===== config.mk =====
export PLATFORM = ihp-sg13g2
export DESIGN_NAME = pc_ras16_flat
export DESIGN_NICKNAME = d
export VERILOG_FILES = /design/src/rtl/pc_ras16_if.sv /design/src/rtl/pc_ras16.sv /design/src/flat_wrapper.sv
export SDC_FILE = /design/constraint.sdc
export NUM_CORES = 1
export LEC_CHECK = 0
export BUFFER_PORTS_ARGS = -buffer_cell sg13g2_buf_2
export CAP_MARGIN = 30
export CORE_MARGIN = 18
export CORE_UTILIZATION = 35
export CTS_CLUSTER_DIAMETER = 30
export DETAILED_ROUTE_END_ITERATION = 8
export PLACE_DENSITY = 0.52
export REMOVE_ABC_BUFFERS = 1
export SETUP_SLACK_MARGIN = 0.2
export SLEW_MARGIN = 0
export SYNTH_ARGS = -nofsm -noshare
export SYNTH_HDL_FRONTEND = slang
export SYNTH_SLANG_ARGS = --single-unit

===== constraint.sdc =====
create_clock -name clk -period 1.8 [get_ports clk]
set_clock_uncertainty 0.05 [all_clocks]
set_input_delay 0.18 -clock clk [delete_from_list [all_inputs] [get_ports clk]]
set_output_delay 0.18 -clock clk [all_outputs]
set_load 0.01 [all_outputs]

===== src/rtl/pc_ras16_if.sv =====
// Bus interface for pc_ras16: command inputs, jump target and PC/RAS status.
// With PC_RAS_COUNT_EN defined, the interface also carries ras_count and takes a DEPTH parameter.
interface pc_ras16_if #(
  parameter int unsigned WIDTH = 16
`ifdef PC_RAS_COUNT_EN
  ,
  parameter int unsigned DEPTH = 8
`endif
);

  logic             en;
  logic             load;
  logic             call;
  logic             ret;
  logic [WIDTH-1:0] load_val;
  logic [WIDTH-1:0] pc;
  logic             ras_empty;
  logic             ras_full;
  logic             ras_err;

`ifdef PC_RAS_COUNT_EN
  logic [$clog2(DEPTH):0] ras_count;

  modport master (
    output en, load, call, ret, load_val,
    input  pc, ras_empty, ras_full, ras_err, ras_count
  );

  modport slave (
    input  en, load, call, ret, load_val,
    output pc, ras_empty, ras_full, ras_err, ras_count
  );
`else
  modport master (
    output en, load, call, ret, load_val,
    input  pc, ras_empty, ras_full, ras_err
  );

  modport slave (
    input  en, load, call, ret, load_val,
    output pc, ras_empty, ras_full, ras_err
  );
`endif

endinterface


===== src/rtl/pc_ras16.sv =====
// Program counter with a circular return-address stack (call/ret/jump/stall).
// Optional macro PC_RAS_COUNT_EN exports the stack entry count as bus.ras_count.
module pc_ras16 #(
  parameter int unsigned      WIDTH     = 16,
  parameter int unsigned      DEPTH     = 8,
  parameter logic [WIDTH-1:0] RESET_VEC = '0
) (
  input logic       clk,
  input logic       reset,
  pc_ras16_if.slave bus
);

  localparam int unsigned   PW       = $clog2(DEPTH);
  localparam int unsigned   CW       = PW + 1;
  localparam logic [CW-1:0] FULL_CNT = CW'(DEPTH);

  typedef enum logic [2:0] {
    ACT_HOLD,
    ACT_CONFLICT,
    ACT_POP,
    ACT_UFLOW,
    ACT_PUSH,
    ACT_OFLOW,
    ACT_JUMP,
    ACT_STEP
  } act_e;

  logic [WIDTH-1:0] pc_q, pc_d;
  logic [PW-1:0]    wp_q, wp_d;
  logic [CW-1:0]    cnt_q, cnt_d;
  logic             err_q, err_d;
  logic [WIDTH-1:0] stack_q [DEPTH];

  act_e             act;
  logic             push_we;
  logic             empty;
  logic             full;
  logic [WIDTH-1:0] pc_inc;
  logic [PW-1:0]    top_idx;

  assign empty   = (cnt_q == '0);
  assign full    = (cnt_q == FULL_CNT);
  assign pc_inc  = pc_q + 1'b1;
  assign top_idx = wp_q - 1'b1;

  // wp_q is the next write slot; once full it also points at the oldest
  // entry, so an overflowing push naturally overwrites that entry.
  always_comb begin
    act = ACT_HOLD;
    if (bus.en) begin
      if (bus.call && bus.ret) begin
        act = ACT_CONFLICT;
      end else if (bus.ret) begin
        act = empty ? ACT_UFLOW : ACT_POP;
      end else if (bus.call) begin
        act = full ? ACT_OFLOW : ACT_PUSH;
      end else if (bus.load) begin
        act = ACT_JUMP;
      end else begin
        act = ACT_STEP;
      end
    end
  end

  always_comb begin
    pc_d    = pc_q;
    wp_d    = wp_q;
    cnt_d   = cnt_q;
    err_d   = err_q;
    push_we = 1'b0;
    unique case (act)
      ACT_HOLD: begin
      end
      ACT_CONFLICT: begin
        err_d = 1'b1;
      end
      ACT_POP: begin
        pc_d  = stack_q[top_idx];
        wp_d  = top_idx;
        cnt_d = cnt_q - 1'b1;
      end
      ACT_UFLOW: begin
        pc_d  = pc_inc;
        err_d = 1'b1;
      end
      ACT_PUSH: begin
        push_we = 1'b1;
        wp_d    = wp_q + 1'b1;
        cnt_d   = cnt_q + 1'b1;
        pc_d    = bus.load_val;
      end
      ACT_OFLOW: begin
        push_we = 1'b1;
        wp_d    = wp_q + 1'b1;
        pc_d    = bus.load_val;
        err_d   = 1'b1;
      end
      ACT_JUMP: begin
        pc_d = bus.load_val;
      end
      ACT_STEP: begin
        pc_d = pc_inc;
      end
      default: begin
      end
    endcase
  end

  always_ff @(posedge clk) begin
    if (reset) begin
      pc_q  <= RESET_VEC;
      wp_q  <= '0;
      cnt_q <= '0;
      err_q <= 1'b0;
    end else begin
      pc_q  <= pc_d;
      wp_q  <= wp_d;
      cnt_q <= cnt_d;
      err_q <= err_d;
    end
  end

  // Stack storage is not reset; only the pointer and count define validity.
  always_ff @(posedge clk) begin
    if (push_we && !reset) begin
      stack_q[wp_q] <= pc_inc;
    end
  end

  assign bus.pc        = pc_q;
  assign bus.ras_empty = empty;
  assign bus.ras_full  = full;
  assign bus.ras_err   = err_q;

`ifdef PC_RAS_COUNT_EN
  assign bus.ras_count = cnt_q;
`endif

endmodule

===== src/flat_wrapper.sv =====
// flat-port wrapper written by rule: the top's interface ports become plain ports
module pc_ras16_flat 
#(
  parameter int unsigned      WIDTH     = 16,
  parameter int unsigned      DEPTH     = 8,
  parameter logic [WIDTH-1:0] RESET_VEC = '0
)
  (clk, reset, bus_en, bus_load, bus_call, bus_ret, bus_load_val, bus_pc, bus_ras_empty, bus_ras_full, bus_ras_err);
  pc_ras16_if #(.WIDTH(WIDTH)) bus_i ();
  input logic clk;
  input logic reset;
  input wire logic [$bits(bus_i.en)-1:0] bus_en;
  input wire logic [$bits(bus_i.load)-1:0] bus_load;
  input wire logic [$bits(bus_i.call)-1:0] bus_call;
  input wire logic [$bits(bus_i.ret)-1:0] bus_ret;
  input wire logic [$bits(bus_i.load_val)-1:0] bus_load_val;
  output wire logic [$bits(bus_i.pc)-1:0] bus_pc;
  output wire logic [$bits(bus_i.ras_empty)-1:0] bus_ras_empty;
  output wire logic [$bits(bus_i.ras_full)-1:0] bus_ras_full;
  output wire logic [$bits(bus_i.ras_err)-1:0] bus_ras_err;
  assign bus_i.en = bus_en;
  assign bus_i.load = bus_load;
  assign bus_i.call = bus_call;
  assign bus_i.ret = bus_ret;
  assign bus_i.load_val = bus_load_val;
  assign bus_pc = bus_i.pc;
  assign bus_ras_empty = bus_i.ras_empty;
  assign bus_ras_full = bus_i.ras_full;
  assign bus_ras_err = bus_i.ras_err;
  pc_ras16 #(.WIDTH(WIDTH), .DEPTH(DEPTH), .RESET_VEC(RESET_VEC)) u_core (.clk(clk), .reset(reset), .bus(bus_i));
endmodule

==> results of run 1 <==
repair_timing:
| action | 4_1_cts | 5_1_grt |
|---|---|---|
| setup endpoints to repair | 61 | 21 |
| setup buffers | 7 | 2 |
| endpoints found under the hold margin | 3 | 0 |
| hold buffers | 1 | 0 |
| pin swaps | 4 | 2 |
| cloned | 0 | 0 |
| resized for setup | 0 | 5 |
stage by stage:
step                worst slack, ps  std cells  instance area [um2]
floorplan                      -509        823                14100
global placement              -32.7        956                15300
detailed placement            -96.3        956                15300
CTS                             294       1021                16900
global route                    232       1023                17000
finish                          333       1023                17000
worst paths after layout:
check / to / cells past startpoint / from / slack [ps]
hold reg to reg: u_core.stack_q[4][3] / 2 / u_core.stack_q[4][3] / 250
setup / recovery: u_core.stack_q[6][15] / 8 / u_core.bus.pc[3] / 330
hold / removal: u_core.bus.pc[3] / 3 / bus_load_val[3] / 40
setup reg to reg: u_core.stack_q[6][15] / 8 / u_core.bus.pc[3] / 330
critical path, cell delays in order, from the launching register on:
cell and delay, ps:
dfrbpq_1 220, nand4_1 100, buf_2 120, nor4_2 150, buf_1 140, nand4_1 190, xor2_1 150, buf_2 140
a21oi_1 90
power groups by stage:
stage	clock network [W]	logic, W	registers (W)
3_5_place_dp	0	0.000598	0.00518
2_1_floorplan	0	0.000397	0.00516
6_report	0.00383	0.000608	0.00514
4_1_cts	0.00388	0.000608	0.00514
5_1_grt	0.00404	0.000690	0.00516
3_3_place_gp	0	0.000590	0.00518
layout make-up:
class / instances / share of cell area (%)
repair buffers: 143 / 7.78
multi-input cells: 503 / 32.3
tie cells: 152 / 6.49
clock buffers: 49 / 8.85
inverters: 16 / 0.512
clock inverters: 8 / 0.256
flip-flops and latches: 152 / 43.8
placed cells by master, fill, tap and decap left out, drive strengths merged:
cell,n
buf,191
mux4,27
or2,4
nand2b,5
and2,11
mux2,18
nand3,8
tiehi,152
a22oi,11
nor3,9
nor2b,8
o21ai,29
and4,2
nor4,6
dfrbpq,152
nor2,152
nand4,4
nand3b,3
dlygate4sd3,1
inv,24
nand2,21
xnor2,14
a21o,7
a221oi,11
a21oi,145
or3,1
xor2,7
per-layer routing:
| metal | vias to the layer above | share of wire (%) |
|---|---|---|
| Metal1 | 3134 | - |
| Metal4 | 4 | 1.1 |
| Metal3 | 49 | 47 |
| Metal5 | - | 0.032 |
| Metal2 | 2711 | 52 |
logic make-up after synthesis:
family          Yosys count
xor+xnor                 21
buf+inv                  82
flops                   152
simple gates            234
other cells               1
mux                      45
compound gates          203
registers in the layout (all words and copies together), names as in the netlist:
register and flops:
u_core.wp_q 3, u_core.bus.ras_err 1, u_core.bus.pc 16, u_core.stack_q 128, u_core.cnt_q 4
==> run_results.csv, run 1 <==
group,metric,value,unit
power_and_ir_drop,vdd_drop_max,19.6,mV
run,maxCapViolCount,0,
yosys,syn-cell-area,0.0136,mm2
power_and_ir_drop,p_leak,1400,nW
yosys,synth_xor_xnor_area_share,2.25,%
yosys,ys.flop_type,"dfrbpq_1",
timing,setup_tns,0,ps
clock_tree,clock_latency,380,ps
global_route,grt_overflow,0,
place,gp_congestion,0.464,
yosys,synth_cells,738,
route,drt-initial-drc-count,230,
clock_tree,cts_root_buf,"buf_8",
global_route,antenna_found_initial,0,
floorplan,core-area,0.0378,mm2
route,wl_metal3,13.1,mm
clock_tree,ctsHtreeMaxLevel,5,
global_route,grt_start_max_net_pins,17,
yosys,syn_avg_cell_area,18.4,um2
yosys,synth_cell_types,32,
floorplan,start_util,35.9,%
power_and_ir_drop,power_density,563,mW/mm2
place,hpwl,21.1,mm
timing,drv_fanout,1,
yosys,synth_compound_area_share,14.3,%
layout,final_util,44.9,%
clock_tree,clock_sinks,152,
floorplan,dieWidth,233,um
route,firstDrtPassIters,4,
yosys,synth_warnings,1,
yosys,ys_ff_latch,152,
global_route,grt_pass1_wl,42.9,mm
layout,syn_to_final_growth,25.2,%
route,ant_nets,0,
layout,nets,1039,
timing,finalSetupViolations,0,
critical_path,worstSetupStartpointType,"register",
critical_path,path_class,"reg -> reg",
route,metal2_length,14.4,mm
route,drt-wirelength-per-cell,27.2,um
global_route,grt_busiest_layer,"Metal2",
critical_path,critPathCaptureType,"register",
yosys,synth_commonest_cells,"dfrbpq_1, nor2_1, a21oi_1, buf_1, o21ai_1",
timing,hold_ws,39.2,ps
route,route.detailed.drc,0,
place,io_buffers,40,
yosys,synth_area_leaders,"dfrbpq_1, a21oi_1, nor2_1",
layout,drive_gt1_share,12.4,%
timing,tightestPinTransition,370,ps
clock_tree,cts_tree,"built",
timing,fin_crit,1470,ps
layout,diodes,0,
global_route,metal4_usage,0,%
critical_path,crit_arrival,1660,ps
power_and_ir_drop,p_int,0.00795,W
run_status,violations,"max-fanout violations",
global_route,grt.metal3_usage,11.8,%
floorplan,tap_cells,0,
floorplan,dieArea,0.0543,mm2
timing,hold_violations,0,
power_and_ir_drop,switchingPower,0.00163,W
floorplan,rows,51,
yosys,synth_top_area_share,54.9,%
floorplan,die_h,233,um
timing,fmax,682,MHz
layout,nFillCells,2246,
floorplan,io_pins,41,
clock_tree,clkTransAtPathRegs,20,ps
power_and_ir_drop,p_clk_share,40.0,%
yosys,yosys.area_share.simple,13.8,%
route,metal4_length,304,um
route,wirelength,27.8,mm
power_and_ir_drop,p_comb_share,6.4,%
layout,ff_latch_area,0.00745,mm2
timing,slew_headroom,85.3,%
run_status,status,"complete, but fails checks",
global_route,grt_use_total,6.98,%
yosys,yosys.area.top_type,"dfrbpq_1",
power_and_ir_drop,finalPower,0.00958,W
critical_path,critPathRequiredTime,2000,ps
yosys,synth_comb_area_leader,"compound AO/OA/AOI/OAI gates",
global_route,grt_pass1_vias,6099,
power_and_ir_drop,p_sw_share,17.0,%
timing,finalCritPeriodShare,81.5,%
layout,multi_input_area,0.00549,mm2
clock_tree,cts_buffers,49,
global_route,metal2_usage,16.6,%
route,vias,5898,
power_and_ir_drop,seqPwrFrac,53.6,%
timing,slew_viol_final,0,
yosys,synthMuxAreaShare,9.98,%
clock_tree,clockBufferDepth,3,
yosys,synth-seq-area-share,54.9,%
worst_hold_path,hp-class,"in -> reg",
route,viasPerCell,5.77,
critical_path,critPathMaxFanout,8,
timing,rsz0062_at_grt,"false",
Note: power is estimated with default switching activity, not from simulation.
==> run 2, diff against run 1 <==
--- a/config.mk
+++ b/config.mk
@@ -11,7 +11,7 @@
 export CORE_UTILIZATION = 35
 export CTS_CLUSTER_DIAMETER = 30
 export DETAILED_ROUTE_END_ITERATION = 8
-export PLACE_DENSITY = 0.52
+export PLACE_DENSITY = 0.54
 export REMOVE_ABC_BUFFERS = 1
 export SETUP_SLACK_MARGIN = 0.2
 export SLEW_MARGIN = 0
==> constraint.sdc (replaced) <==
create_clock -name clk -period 1.3 [get_ports clk]
set_clock_uncertainty 0.05 [all_clocks]
set_input_delay 0.13 -clock clk [delete_from_list [all_inputs] [get_ports clk]]
set_output_delay 0.13 -clock clk [all_outputs]
set_load 0.01 [all_outputs]
==> run_results.csv, run 2 (synthesis results as in run 1) <==
group,metric,value,unit
timing,finalSetupViolations,30,
clock_tree,ctsHtreeMaxLevel,5,
route,wirelength,29.9,mm
power_and_ir_drop,seqPwrFrac,52.5,%
layout,diodes,0,
run,maxCapViolCount,0,
route,vias,6210,
clock_tree,cts_tree,"built",
critical_path,crit_arrival,1570,ps
floorplan,io_pins,41,
timing,fmax,730,MHz
place,dp_cells,1011,
run_status,violations,"max-fanout violations, negative setup slack",
floorplan,tap_cells,0,
timing,finalCritPeriodShare,105,%
route,metal2_length,16.4,mm
critical_path,critPathMaxFanout,8,
clock_tree,clockBufferDepth,3,
route,wl_metal3,13.2,mm
run_status,status,"complete, but fails checks",
layout,stdcell_count,1120,
power_and_ir_drop,p_sw_share,17.4,%
place,placed_cell_area,0.0164,mm2
critical_path,critPathRequiredTime,1500,ps
floorplan,core-area,0.0378,mm2
timing,rsz0062_at_grt,"true",
timing,drv_fanout,1,
floorplan,dieWidth,233,um
layout,stdcell_area,0.0198,mm2
layout,max_flop_register,"u_core.stack_q",
critical_path,critPathCaptureType,"register",
clock_tree,clkTransAtPathRegs,30,ps
layout,largest_reg_flops,128,
critical_path,cpMaxStageDelayCell,"dfrbpq_1",
critical_path,slowest_delay,180,ps
route,drt-wirelength-per-cell,26.7,um
timing,hold_ws,8.58,ps
power_and_ir_drop,p_comb_share,8.4,%
layout,drive_gt1_share,29.9,%
global_route,antenna_found_initial,0,
timing,fin_ws,-70.1,ps
clock_tree,cts_buffers,49,
floorplan,rows,51,
timing,setup_tns,-1300,ps
power_and_ir_drop,switchingPower,0.00236,W
route,drt-initial-drc-count,268,
power_and_ir_drop,power_density,684,mW/mm2
critical_path,cp_top_family,"buffers and inverters",
route,route.detailed.drc,0,
route,metal4_length,337,um
critical_path,path_cells,"nand4_1 > buf_2 > nor4_2 > buf_2 > nand4_1 > buf_2 > xor2_1 > buf_8 > a21oi_1",
global_route,grt_start_max_net_pins,17,
power_and_ir_drop,p_leak,1290,nW
power_and_ir_drop,p_int,0.0112,W
global_route,grt_pass1_vias,6546,
clock_tree,clock_sinks,152,
layout,layout_commonest_cell,"tiehi",
timing,slew_headroom,90.3,%
timing,hold_violations,0,
layout,syn_to_final_growth,45.8,%
place,io_buffers,40,
power_and_ir_drop,p_clk_share,39.1,%
clock_tree,clock_latency,370,ps
place,gp_congestion,0.465,
floorplan,die_h,233,um
critical_path,path_buf_inv,4,
clock_tree,cts_root_buf,"buf_8",
route,ant_nets,0,
layout,nets,1136,
critical_path,worstSetupStartpointType,"register",
route,viasPerCell,5.54,
power_and_ir_drop,vdd_drop_max,25.5,mV
global_route,grt_use_total,7.38,%
route,firstDrtPassIters,4,
critical_path,crit_path_frequent_cell,"buf_2",
worst_hold_path,hp-class,"in -> reg",
timing,slew_viol_final,0,
global_route,grt_overflow,0,
place,hpwl,21.8,mm
timing,fin_crit,1370,ps
layout,layout_common_cells,"tiehi, dfrbpq_1, nor2_1, buf_8, buf_1",
floorplan,start_util,35.9,%
global_route,grt_pass1_wl,45.8,mm
timing,tightestPinTransition,242,ps
critical_path,path_class,"reg -> reg",
floorplan,dieArea,0.0543,mm2
-- run 2: cell count changes in the layout (fill, tap and decap cells not counted), sizes merged --
cell and delta:
buf +93, dlygate4sd3 +4
-- run 2: repair_timing --
item	4_1_cts	5_1_grt
pin swaps	50	29
gates resized for setup	152	57
hold buffers	5	0
endpoints found under the setup margin	149	152
hold endpoints to repair	5	0
gates cloned	0	0
setup buffers	28	19
-- run 2: worst paths after layout --
path | startpoint | to | slack (ps) | depth (start not counted)
setup / recovery | u_core.bus.pc[0] | u_core.stack_q[7][15] | -70 | 9
hold / removal | bus_call | u_core.bus.ras_err | 9 | 5
setup reg to reg | u_core.bus.pc[0] | u_core.stack_q[7][15] | -70 | 9
hold reg to reg | u_core.stack_q[6][1] | u_core.stack_q[6][1] | 250 | 2
-- run 2: routing by layer --
layer	vias to the layer above	share of wire [%]	GRT usage, %
Metal5	-	0.027	0
Metal1	3348	-	-
Metal3	61	44	12.1
Metal4	2	1.1	0
Metal2	2799	55	18.0
-- run 2: cell type report --
class	count	area, um2
Tie cell	152	1100
Fill cell	2076	18100
Clock buffer	49	1500
Clock inverter	8	43.5
Multi-Input combinational cell	503	6060
Sequential cell	152	7460
Timing Repair Buffer	240	3530
Inverter	16	92.5
-- run 2: power groups by stage --
stage	sequential [W]	clock (W)	combinational [W]
after floorplan	0.00714	0	0.000549
after global placement	0.00715	0	0.000904
after detailed placement	0.00715	0	0.000921
after CTS	0.00710	0.00535	0.00108
after global routing	0.00714	0.00556	0.00124
final	0.00711	0.00530	0.00114
-- run 2: metrics by stage --
step	utilization [%]	total power [W]	setup slack [ps]
2_1_floorplan	-	0.00769	-1010
3_3_place_gp	43.4	0.00805	-166
3_5_place_dp	43.4	0.00807	-191
4_1_cts	50.8	0.0135	-40.2
5_1_grt	52.3	0.0139	-170
6_report	52.3	0.0135	-70.1
-- run 2: worst min-delay path, cell delays in order --
cell	delay, ps
buf_2	90
a21oi_1	50
nor2_1	40
nor2_1	50
nor2_1	40
==> run 3, diff against run 2 <==
--- a/config.mk
+++ b/config.mk
@@ -5,15 +5,16 @@
 export SDC_FILE = /design/constraint.sdc
 export NUM_CORES = 1
 export LEC_CHECK = 0
+export ABC_AREA = 0
 export BUFFER_PORTS_ARGS = -buffer_cell sg13g2_buf_2
 export CAP_MARGIN = 30
-export CORE_MARGIN = 18
 export CORE_UTILIZATION = 35
 export CTS_CLUSTER_DIAMETER = 30
 export DETAILED_ROUTE_END_ITERATION = 8
 export PLACE_DENSITY = 0.54
 export REMOVE_ABC_BUFFERS = 1
 export SETUP_SLACK_MARGIN = 0.2
+export SKIP_LAST_GASP = 1
 export SLEW_MARGIN = 0
 export SYNTH_ARGS = -nofsm -noshare
 export SYNTH_HDL_FRONTEND = slang
==> run_results.csv, run 3 (synthesis results as in run 1) <==
group,metric,value,unit
route,ant_nets,0,
clock_tree,clock_sinks,152,
critical_path,crit_arrival,1590,ps
clock_tree,ctsHtreeMaxLevel,5,
layout,nets,1149,
place,gp_congestion,0.471,
run_status,status,"complete, but fails checks",
power_and_ir_drop,switchingPower,0.00238,W
route,metal4_length,431,um
timing,slew_headroom,90.3,%
timing,tightestPinTransition,242,ps
power_and_ir_drop,p_leak,1290,nW
worst_hold_path,hold_depth,3,
floorplan,dieArea,0.0538,mm2
clock_tree,clock_latency,370,ps
layout,layout_commonest_cell,"tiehi",
critical_path,critPathRequiredTime,1490,ps
critical_path,rrSetupSlack,-100,ps
worst_hold_path,min-delay-start,"bus_load_val[15]",
critical_path,worstSetupStartpointType,"register",
route,drt-initial-drc-count,296,
power_and_ir_drop,p_int,0.0112,W
power_and_ir_drop,finalPower,0.0136,W
critical_path,path_class,"reg -> reg",
power_and_ir_drop,p_clk_share,39.2,%
floorplan,rows,51,
route,route.detailed.drc,0,
global_route,grt_start_max_net_pins,17,
power_and_ir_drop,seqPwrFrac,52.4,%
layout,largest_reg_flops,128,
run_status,violations,"max-fanout violations, negative setup slack",
timing,drv_fanout,1,
floorplan,core-area,0.0378,mm2
power_and_ir_drop,p_sw_share,17.5,%
layout,multi_input_area,0.00611,mm2
power_and_ir_drop,power_density,686,mW/mm2
layout,syn_to_final_growth,45.7,%
floorplan,dieWidth,232,um
floorplan,start_util,35.9,%
global_route,grt_overflow,0,
route,metal2_length,16.3,mm
layout,layout_common_cells,"tiehi, dfrbpq_1, nor2_1, buf_8, a21oi_2",
route,viasPerCell,5.53,
clock_tree,cts_root_buf,"buf_8",
timing,rsz0062_at_grt,"true",
layout,max_flop_register,"u_core.stack_q",
critical_path,r2r_end,"u_core.stack_q[1][15]",
layout,nFillCells,2115,
timing,hold_ws,23.4,ps
floorplan,io_pins,41,
critical_path,r2r-start,"u_core.bus.pc[3]",
place,io_buffers,40,
clock_tree,cts_tree,"built",
global_route,grt_pass1_vias,6619,
global_route,antenna_found_initial,0,
route,firstDrtPassIters,4,
route,wirelength,30.4,mm
critical_path,r2r_cells,8,
floorplan,tap_cells,0,
layout,diodes,0,
worst_hold_path,min_to,"u_core.bus.pc[15]",
critical_path,critPathMaxFanout,8,
timing,finalSetupViolations,96,
timing,finalCritPeriodShare,108,%
global_route,grt_use_total,7.55,%
clock_tree,clockBufferDepth,3,
layout,drive_gt1_share,31.2,%
route,wl_metal3,13.6,mm
run,maxCapViolCount,0,
clock_tree,clkTransAtPathRegs,30,ps
worst_hold_path,hp-class,"in -> reg",
timing,slew_viol_final,0,
layout,ff_latch_area,0.00746,mm2
critical_path,critPathCaptureType,"register",
timing,fmax,714,MHz
route,drt-wirelength-per-cell,26.8,um
power_and_ir_drop,vdd_drop_max,8.11,mV
clock_tree,cts_buffers,49,
timing,fin_ws,-100,ps
place,hpwl,21.7,mm
global_route,grt_pass1_wl,46.5,mm
route,vias,6270,
timing,hold_violations,0,
power_and_ir_drop,p_comb_share,8.5,%
floorplan,die_h,232,um
timing,fin_crit,1400,ps
-- run 3: changes by cell type in the layout (fill, tap and decap cells not counted), sizes merged --
cell / change
buf: +15
dlygate4sd3: -2
-- run 3: metrics by stage --
stage / setup WS [ps] / instances / utilization (%) / area [um2] / setup TNS, ps
2_1_floorplan: -1010 / 823 / - / 14100 / -95770
3_3_place_gp: -171 / 1017 / 43.4 / 16400 / -9280
3_5_place_dp: -177 / 1017 / 43.4 / 16400 / -8130
4_1_cts: -105 / 1111 / 50.6 / 19200 / -4200
5_1_grt: -210 / 1133 / 52.3 / 19800 / -13850
6_report: -100 / 1133 / 52.3 / 19800 / -4480
-- run 3: critical path: stages (launching register included) --
cell	delay, ps
dfrbpq_1	180
nand4_1	150
buf_4	120
nor4_2	110
buf_1	100
nand4_1	180
xor2_1	170
buf_8	130
a21oi_2	80
-- run 3: what timing repair did --
| action | in CTS | in global routing |
|---|---|---|
| pin swaps | 57 | 16 |
| endpoints found under the setup margin | 153 | 150 |
| endpoints found under the hold margin | 3 | 0 |
| hold buffers | 3 | 0 |
| setup buffers | 34 | 22 |
| resized for setup | 150 | 70 |
-- run 3: per-layer routing --
metal | part of all wire [%] | up-vias | global-route usage (%)
Metal5 | 0.026 | - | 0
Metal4 | 1.4 | 2 | 0
Metal3 | 45 | 74 | 12.5
Metal2 | 54 | 2842 | 18.2
Metal1 | - | 3352 | -
-- run 3: how the worst max path moves through the flow --
stage,end,start,cells after the start,slack (ps)
3_5_place_dp,u_core.stack_q[4][9],u_core.bus.pc[3],7,-180
2_1_floorplan,u_core.stack_q[6][0],u_core.wp_q[1],3,-1010
4_1_cts,u_core.bus.pc[15],u_core.bus.pc[0],8,-110
3_3_place_gp,u_core.stack_q[2][0],bus_en,8,-170
6_report,u_core.stack_q[1][15],u_core.bus.pc[3],8,-100
5_1_grt,u_core.stack_q[1][15],u_core.bus.pc[3],8,-210
-- run 3: layout make-up --
cell class | count | share of cell area [%]
inverters | 16 | 0.477
repair buffers | 253 | 17.5
clock buffers | 49 | 7.60
flip-flops and latches | 152 | 37.7
clock inverters | 8 | 0.220
tie cells | 152 | 5.58
multi-input cells | 503 | 30.9
-- run 3: power by group through the flow --
stage	Clock [W]	Combinational [W]	Sequential (W)
6_report	0.00531	0.00115	0.00711
5_1_grt	0.00559	0.00127	0.00714
4_1_cts	0.00537	0.00109	0.00710
3_5_place_dp	0	0.000928	0.00715
3_3_place_gp	0	0.000912	0.00715
2_1_floorplan	0	0.000549	0.00714
